--- src/rtl/pixel_stream_gen_if.sv ---
// Pixel bus between the synthetic transmitter and the receive path:
// frame valid, line valid and 10-bit pixel data.
interface pixel_stream_gen_if;
    logic       fv;
    logic       lv;
    logic [9:0] pix_data;

    modport master (output fv, lv, pix_data);
    modport slave  (input  fv, lv, pix_data);
endinterface

--- src/rtl/pixel_stream_gen.sv ---
// Synthetic camera-side transmitter: produces fv/lv framing and 10-bit test
// patterns with programmable active size, blanking and lead-in timing.
// Every output is registered and is computed from the next-state values, so
// lv and pix_data change on the same edge with no skew between them.
module pixel_stream_gen #(
    parameter int ACTIVE_W = 640,
    parameter int ACTIVE_H = 480,
    parameter int H_BLANK  = 16,
    parameter int V_BLANK  = 4,
    parameter int FV_LEAD  = 2
) (
    input  logic                      clk,
    input  logic                      rst_n,
    input  logic                      enable,
    input  logic [1:0]                pattern_sel,
    input  logic [9:0]                const_value,
    pixel_stream_gen_if.master        px,
    output logic [15:0]               frame_count,
    output logic                      busy
);
    localparam int XW    = (ACTIVE_W > 1) ? $clog2(ACTIVE_W) : 1;
    localparam int YW    = (ACTIVE_H > 1) ? $clog2(ACTIVE_H) : 1;
    localparam int BMAX0 = (H_BLANK > V_BLANK) ? H_BLANK : V_BLANK;
    localparam int BMAX  = (BMAX0 > FV_LEAD) ? BMAX0 : FV_LEAD;
    localparam int BW    = (BMAX > 1) ? $clog2(BMAX) : 1;

    typedef enum logic [2:0] {
        S_IDLE, S_V_LEAD, S_ACTIVE, S_H_BLANK, S_V_BLANK
    } state_t;

    state_t          state_q, state_d;
    logic [XW-1:0]   x_q, x_d;
    logic [YW-1:0]   y_q, y_d;
    logic [BW-1:0]   cnt_q, cnt_d;
    logic [1:0]      pat_q, pat_d;
    logic [9:0]      cval_q, cval_d;
    logic [15:0]     frame_count_q, frame_count_d;
    logic            fv_q, fv_d;
    logic            lv_q, lv_d;
    logic [9:0]      pix_q, pix_d;
    logic            busy_q, busy_d;
    logic [31:0]     x_ext, y_ext;

    // State register
    always_ff @(posedge clk or negedge rst_n) begin
        if (!rst_n) state_q <= S_IDLE;
        else        state_q <= state_d;
    end

    // Next-state, counters and pattern latch; a new frame always starts at x=y=0
    always_comb begin
        state_d       = state_q;
        x_d           = x_q;
        y_d           = y_q;
        cnt_d         = cnt_q;
        pat_d         = pat_q;
        cval_d        = cval_q;
        frame_count_d = frame_count_q;
        unique case (state_q)
            S_IDLE: begin
                if (enable) begin
                    state_d = S_V_LEAD;
                    pat_d   = pattern_sel;
                    cval_d  = const_value;
                    x_d     = '0;
                    y_d     = '0;
                    cnt_d   = '0;
                end
            end
            S_V_LEAD: begin
                if (cnt_q == BW'(FV_LEAD - 1)) begin
                    state_d = S_ACTIVE;
                    cnt_d   = '0;
                end else begin
                    cnt_d = cnt_q + BW'(1);
                end
            end
            S_ACTIVE: begin
                if (x_q == XW'(ACTIVE_W - 1)) begin
                    x_d   = '0;
                    cnt_d = '0;
                    if (y_q < YW'(ACTIVE_H - 1)) begin
                        state_d = S_H_BLANK;
                        y_d     = y_q + YW'(1);
                    end else begin
                        state_d       = S_V_BLANK;
                        frame_count_d = frame_count_q + 16'd1;
                    end
                end else begin
                    x_d = x_q + XW'(1);
                end
            end
            S_H_BLANK: begin
                if (cnt_q == BW'(H_BLANK - 1)) begin
                    state_d = S_ACTIVE;
                    cnt_d   = '0;
                end else begin
                    cnt_d = cnt_q + BW'(1);
                end
            end
            S_V_BLANK: begin
                if (cnt_q == BW'(V_BLANK - 1)) begin
                    cnt_d = '0;
                    if (enable) begin
                        state_d = S_V_LEAD;
                        pat_d   = pattern_sel;
                        cval_d  = const_value;
                        x_d     = '0;
                        y_d     = '0;
                    end else begin
                        state_d = S_IDLE;
                    end
                end else begin
                    cnt_d = cnt_q + BW'(1);
                end
            end
            default: state_d = S_IDLE;
        endcase
    end

    // Output decode from next state; pixel forced to 0 outside active lines
    always_comb begin
        x_ext  = 32'(x_d);
        y_ext  = 32'(y_d);
        fv_d   = (state_d == S_V_LEAD) || (state_d == S_ACTIVE) || (state_d == S_H_BLANK);
        lv_d   = (state_d == S_ACTIVE);
        busy_d = (state_d != S_IDLE);
        pix_d  = '0;
        if (lv_d) begin
            unique case (pat_d)
                2'd0:    pix_d = 10'(x_ext + y_ext);
                2'd1:    pix_d = cval_d;
                2'd2:    pix_d = (x_ext[3] ^ y_ext[3]) ? 10'h3FF : 10'h000;
                default: pix_d = frame_count_q[9:0];
            endcase
        end
    end

    // Datapath and registered outputs
    always_ff @(posedge clk or negedge rst_n) begin
        if (!rst_n) begin
            x_q           <= '0;
            y_q           <= '0;
            cnt_q         <= '0;
            pat_q         <= '0;
            cval_q        <= '0;
            frame_count_q <= '0;
            fv_q          <= 1'b0;
            lv_q          <= 1'b0;
            pix_q         <= '0;
            busy_q        <= 1'b0;
        end else begin
            x_q           <= x_d;
            y_q           <= y_d;
            cnt_q         <= cnt_d;
            pat_q         <= pat_d;
            cval_q        <= cval_d;
            frame_count_q <= frame_count_d;
            fv_q          <= fv_d;
            lv_q          <= lv_d;
            pix_q         <= pix_d;
            busy_q        <= busy_d;
        end
    end

    assign px.fv       = fv_q;
    assign px.lv       = lv_q;
    assign px.pix_data = pix_q;
    assign frame_count = frame_count_q;
    assign busy        = busy_q;
endmodule
--- src/flat_wrapper.sv ---
// flat-port wrapper written by rule: the top's interface ports become plain ports
module pixel_stream_gen_flat 
#(
    parameter int ACTIVE_W = 640,
    parameter int ACTIVE_H = 480,
    parameter int H_BLANK  = 16,
    parameter int V_BLANK  = 4,
    parameter int FV_LEAD  = 2
)
  (clk, rst_n, enable, pattern_sel, const_value, frame_count, busy, px_fv, px_lv, px_pix_data);
  pixel_stream_gen_if px_i ();
  input  logic clk;
  input  logic rst_n;
  input  logic enable;
  input  logic [1:0] pattern_sel;
  input  logic [9:0] const_value;
  output logic [15:0] frame_count;
  output logic busy;
  output wire logic [$bits(px_i.fv)-1:0] px_fv;
  output wire logic [$bits(px_i.lv)-1:0] px_lv;
  output wire logic [$bits(px_i.pix_data)-1:0] px_pix_data;
  assign px_fv = px_i.fv;
  assign px_lv = px_i.lv;
  assign px_pix_data = px_i.pix_data;
  pixel_stream_gen #(.ACTIVE_W(ACTIVE_W), .ACTIVE_H(ACTIVE_H), .H_BLANK(H_BLANK), .V_BLANK(V_BLANK), .FV_LEAD(FV_LEAD)) u_core (.clk(clk), .rst_n(rst_n), .enable(enable), .pattern_sel(pattern_sel), .const_value(const_value), .px(px_i), .frame_count(frame_count), .busy(busy));
endmodule
--- config.mk ---
export PLATFORM = asap7
export DESIGN_NAME = pixel_stream_gen_flat
export DESIGN_NICKNAME = d
export VERILOG_FILES = /design/src/rtl/pixel_stream_gen_if.sv /design/src/rtl/pixel_stream_gen.sv /design/src/flat_wrapper.sv
export SDC_FILE = /design/constraint.sdc
export NUM_CORES = 1
export LEC_CHECK = 0
export BUFFER_PORTS_ARGS = -buffer_cell BUFx3_ASAP7_75t_R
export CORE_MARGIN = 1.2
export CORE_UTILIZATION = 40
export CORNER = WC
export DETAILED_ROUTE_END_ITERATION = 10
export HOLD_SLACK_MARGIN = 12.0
export SLEW_MARGIN = 15
export SYNTH_ARGS = -nofsm -noshare
export SYNTH_HDL_FRONTEND = slang
export SYNTH_SLANG_ARGS = --single-unit
export TNS_END_PERCENT = 5
--- constraint.sdc ---
# times in ps, capacitances in fF
create_clock -name clk -period 1095 [get_ports clk]
set_input_delay 109.5 -clock clk [delete_from_list [all_inputs] [get_ports clk]]
set_output_delay 109.5 -clock clk [all_outputs]
set_load 10 [all_outputs]
# Word level (Yosys, flattened, before mapping)
# Index checks and enable logic that the tools add are counted.
dict set report totals {
  register_bits 67
  out_inout_bits 29
  elab_cells 74
}
dict set report op_classes {
  add_sub_neg 5
  n_lt_le_gt_ge 1
  n_eq_ne 15
  n_mux 32
  n_bitwise 2
  n_reduce_logical 8
}
# op count
set op_table {}
lappend op_table {{$mux 10} 7}
lappend op_table {{$pmux 10 s3} 2}
lappend op_table {{$mux 9} 4}
lappend op_table {{$pmux 9 s3} 1}
lappend op_table {{$mux 4} 5}
lappend op_table {{$pmux 10 s2} 1}
lappend op_table {{$pmux 4 s5} 1}
lappend op_table {{$mux 3} 6}
lappend op_table {{$add 16x1->16 const B} 1}
lappend op_table {{$pmux 3 s5} 1}
lappend op_table {{$eq 3x2->1 const B} 4}
lappend op_table {{$add 10x1->10 const B} 1}
lappend op_table {{$add 10x9->10} 1}
lappend op_table {{$eq 10x10->1 const B} 1}
lappend op_table {{$add 9x1->9 const B} 1}
lappend op_table {{$lt 9x9->1 const B} 1}
lappend op_table {{$eq 3x1->1 const B} 2}
lappend op_table {{$reduce_and 3->1} 2}
lappend op_table {{$reduce_bool 5->1} 1}
lappend op_table {{$add 4x1->4 const B} 1}
lappend op_table {{$eq 4x1->1 const B} 1}
lappend op_table {{$eq 4x2->1 const B} 1}
lappend op_table {{$eq 4x4->1 const B} 1}
lappend op_table {{$mux 2} 2}
lappend op_table {{other kinds (13)} 14}

# Depth between registers and ports, before layout
dict set report logic_depth {
  depth_word 8
  mapped_depth 18
  depth_no_buf 16
}

# Least setup slack after synthesis
# Ideal clock, no wire load.
dict set report synth_path {
  path_type {flip-flop to flip-flop}
  from {register u_core.x_q[1]}
  to {register u_core.frame_count_q[15] (netlist: u_core.frame_count[15])}
  arrival_time_ps 798.3
  setup_slack_ps 254.8
  path_stages_with_launch 13
  path_buffers 0
  path_cell_list {DFFASRHQNx1 -> OR4x1 -> NOR2x1 -> AND3x2 -> NAND2x2 -> OR3x1 -> OR5x2 -> OR3x1 -> OR2x2 -> OR3x1 -> OR3x1 -> OR3x1 -> XNOR2x1}
}
dict set report synth_between {
  elab_chain_len 2
}
# item line
set synth_lines {}
lappend synth_lines {{start: declaration} pixel_stream_gen.sv:32} ;# logic [XW-1:0] x_q, x_d;
lappend synth_lines {{start signal: assignment} pixel_stream_gen.sv:142} ;# x_q <= '0;
lappend synth_lines {{start signal: assignment} pixel_stream_gen.sv:153} ;# x_q <= x_d;
lappend synth_lines {{$eq 10x10->1} pixel_stream_gen.sv:79} ;# if (x_q == XW'(ACTIVE_W - 1)) begin
lappend synth_lines {{$reduce_and 3->1 (no source line)} -}
lappend synth_lines {{end signal: assignment} pixel_stream_gen.sv:158} ;# frame_count_q <= frame_count_d;
lappend synth_lines {{end: declaration} pixel_stream_gen.sv:37} ;# logic [15:0] frame_count_q, frame_count_d;
# No other way between the ends.
# A chain may end at the register's enable or synchronous reset.

# Worst setup path in the final report
dict set report layout_path {
  from {register u_core.state_q[2]}
  to {register u_core.pix_q[8] (netlist: u_core.px.pix_data[8])}
}
dict set report layout_between {
  elab_cells_between_ends 24
}
# item line
set layout_lines {}
lappend layout_lines {{start: declaration} pixel_stream_gen.sv:31} ;# state_t state_q, state_d;
lappend layout_lines {{start signal: assignment} pixel_stream_gen.sv:47} ;# else state_q <= state_d;
lappend layout_lines {{$eq 3x3->1 (tied with other cells)} pixel_stream_gen.sv:59} ;# unique case (state_q)
lappend layout_lines {{$pmux 9 s3 (*)} pixel_stream_gen.sv:59}
lappend layout_lines {{via u_core.y_d[1]} pixel_stream_gen.sv:33} ;# logic [YW-1:0] y_q, y_d;
lappend layout_lines {{$add 10x9->10 (*)} pixel_stream_gen.sv:131} ;# 2'd0: pix_d = 10'(x_ext + y_ext);
lappend layout_lines {{$pmux 10 s3 (*)} pixel_stream_gen.sv:130} ;# unique case (pat_d)
lappend layout_lines {{$mux 10 (*)} pixel_stream_gen.sv:129} ;# if (lv_d) begin
lappend layout_lines {{via u_core.pix_d[8]} pixel_stream_gen.sv:40} ;# logic [9:0] pix_q, pix_d;
lappend layout_lines {{end signal: assignment} pixel_stream_gen.sv:161} ;# pix_q <= pix_d;
lappend layout_lines {{end: declaration} pixel_stream_gen.sv:40}
# Mark *: on every way through the listed nets, which the timed path passes. The rest lies on a longest branch.

==> impl_metrics.json <==
{
  "status": "completed",
  "wl_per_cell_um": 1.842,
  "clkSlewWorstSetupHoldPaths_ps": 34,
  "htreeDepth": 3,
  "synth-seq-cells": 67,
  "wirelength_um": 1144,
  "cts_root_buffer": "BUFx4",
  "grt_max_degree": 37,
  "path_class": "reg -> reg",
  "cts_tree": "built",
  "final_hold_viol_count": 0,
  "grt.overflow.total": 0,
  "cp_max_fo": 19,
  "n_antenna_cell": 0,
  "area_growth_pct": 16.14,
  "cp_top_family": "adder cells",
  "power_uw": 98.07,
  "die_x_um": 14.58,
  "period_minus_slack_ps": 892.5,
  "use_m3": 0.1319,
  "synth.largest_area_cell": "DFFASRHQNx1",
  "setup_viol": 0,
  "cp_data_arrival_time_ps": 956,
  "clock_path_buffers": 2,
  "cts_setup_buffers": 0,
  "synth_flop_cell": "DFFASRHQNx1",
  "layout_common_cells": "DFFASRHQNx1, TIEHIx1, INVx1, BUFx3, NAND2x1",
  "pin_count": 44,
  "path_buf_inv": 3,
  "setup_tns_ps": 0,
  "synthTopCellsByArea": "DFFASRHQNx1, XNOR2x2, OA21x2",
  "drtIter0Drc": 111,
  "grt_util_all_layers": 0.06805,
  "power.density_mw_per_mm2": 1423,
  "drive_gt1_frac": 0.3490,
  "start_util": 0.4130,
  "grt_util_m4": 0.02086,
  "clock_skew_ps": 7.431,
  "fin_util": 0.4797,
  "syn_inst": 427,
  "end_kind": "flop",
  "cp_slowest_stage_delay_ps": 141,
  "first_pass_iters": 4,
  "critPathLaunchType": "flop",
  "post-dp-hpwl_um": 890.7,
  "layout.nets": 544,
  "period_share": 0.8150,
  "gp_congestion": 0.5263,
  "syn_area_per_cell_um2": 0.1390,
  "yosys_warnings": 1,
  "hold_slack_ps": 37.71,
  "async_reset_ff_frac": 1.000,
  "cp_cell_sequence": "INVx1 > OR3x1 > OR3x1 > OA22x2 > NAND2x1 > INVx1 > FAx1 > INVx1 > MAJx2 > MAJx2 > MAJx2 > OA21x2 > MAJx2 > MAJx2 > XNOR2x2 > AO21x1",
  "vias": 4028,
  "avgViaCountPerCell": 6.486,
  "ctsResizeCount": 0,
  "cap_violations": 0,
  "grt_util_m2": 0.1602,
  "worstPathRequired_ps": 1159,
  "grt_most_used_layer": "M2",
  "slowest_stage": "DFFASRHQNx1",
  "dieArea_um2": 212.6,
  "synth_comb_area_leader": "compound AO/OA/AOI/OAI gates",
  "rsz0062_at_grt": "false",
  "synth-compound-area-share": 0.2135,
  "grt_pass1_wl_um": 1837,
  "crit_top_cell": "MAJx2",
  "max_freq_mhz": 1120,
  "port_buffers": 43,
  "clk_latency_ps": 94,
  "grt_pass1_vias": 3718,
  "synth_xor_area_frac": 0.06780,
  "rows": 44,
  "fillers": 752,
  "worst_slew_pin_slew_ps": 216.6,
  "fp.coreArea_um2": 143.7,
  "synth_seq_area_share": 0.4279,
  "hp-class": "in -> async",
  "slew_headroom": 0.3230,
  "yosysTopAreaCellShare": 0.4279,
  "slew_violations": 0,
  "leakage_nw": 844.0,
  "numCtsBuffers": 9,
  "syn_area_um2": 59.36,
  "hold_buffers": 0,
  "cts_num_sinks": 67,
  "synth-simple-area-share": 0.1968,
  "ys_types": 40,
  "vdd_ir_drop_max_mv": 0.5184,
  "yosys.area_share.adder": 0.01670,
  "drc": 0,
  "postRouteAntennaNets": 0,
  "die_y_um": 14.58
}
[metal layers]
layer  part of all wire  wire (µm)  vias to the layer above
M1                    -          -                     1560
M2                 0.42        482                     2280
M3                 0.47        543                      160
M4                0.078         89                       28
M5                0.024         28                        0
M6                    0          0                        0
M7                    0          0                        -
[registers in the layout, indices dropped and copies added (netlist names)]
name                count
u_core.busy             1
u_core.px.pix_data     10
u_core.cnt_q            4
u_core.y_q              9
u_core.x_q             10
u_core.pat_q            2
u_core.cval_q          10
u_core.px.fv            1
u_core.state_q          3
u_core.frame_count     16
u_core.px.lv            1
[layout make-up]
cell class | count | area (µm²) | area share
multi-input combinational | 272 | 29.36 | 0.4260
sequential | 67 | 25.40 | 0.3684
timing repair buffer | 45 | 3.907 | 0.05668
tie | 67 | 2.931 | 0.04251
inverter | 66 | 2.901 | 0.04209
tap | 88 | 2.566 | 0.03723
clock buffer | 12 | 1.502 | 0.02179
clock inverter | 4 | 0.3645 | 0.005288
[per-stage QoR]
stage | cell area (µm²) | instances | setup WS, ps
detailed placement | 67.07 | 605 | 209.2
CTS | 68.93 | 621 | 204.3
floorplan | 62.24 | 493 | 254.8
finish | 68.93 | 621 | 202.5
global placement | 67.07 | 605 | 223.3
global route | 68.93 | 621 | 179.4
[synthesized netlist by cell type (6+ instances only)]
| library cell | n |
|---|---|
| AND3x1 | 10 |
| INVx1 | 65 |
| NAND2x1 | 32 |
| OA211x2 | 15 |
| OAI21x1 | 13 |
| NOR2x1 | 11 |
| DFFASRHQNx1 | 67 |
| AND2x2 | 24 |
| OA21x2 | 30 |
| XNOR2x2 | 23 |
| OR2x2 | 10 |
| AO21x1 | 29 |
| BUFx2 | 19 |
| OR3x1 | 27 |
| MAJx2 | 6 |
[worst paths after layout]
check	from	endpoint	slack, ps	cells after the start
worst max-delay path	u_core.state_q[2]	u_core.px.pix_data[8]	203	16
worst min-delay path	rst_n	u_core.frame_count[5]	38	1
worst max register to register	u_core.state_q[2]	u_core.px.pix_data[8]	203	16
worst min register to register	u_core.cnt_q[2]	u_core.cnt_q[2]	88	1
max in group asynchronous	rst_n	u_core.cnt_q[0]	865	2
min in group clk	const_value[0]	u_core.cval_q[0]	45	2
[cell families (layout without fill, tap and decap cells)]
family / Yosys count / count (layout)
flops: 67 / 67
simple gates: 129 / 129
buf+inv: 87 / 127
xor+xnor: 25 / 25
other cells: 1 / 67
compound gates: 111 / 111
fa+ha+maj: 7 / 7
[power by group]
| part | total (mW) | internal (mW) | switching, mW | leakage (nW) |
|---|---|---|---|---|
| sequential | 0.0421 | 0.0415 | 0.000430 | 159 |
| clock | 0.0434 | 0.0215 | 0.0219 | 32.6 |
| combinational | 0.0126 | 0.00421 | 0.00770 | 652 |
| total | 0.0981 | 0.0672 | 0.0300 | 844 |
No activity file was read; power rests on OpenSTA's default activity.
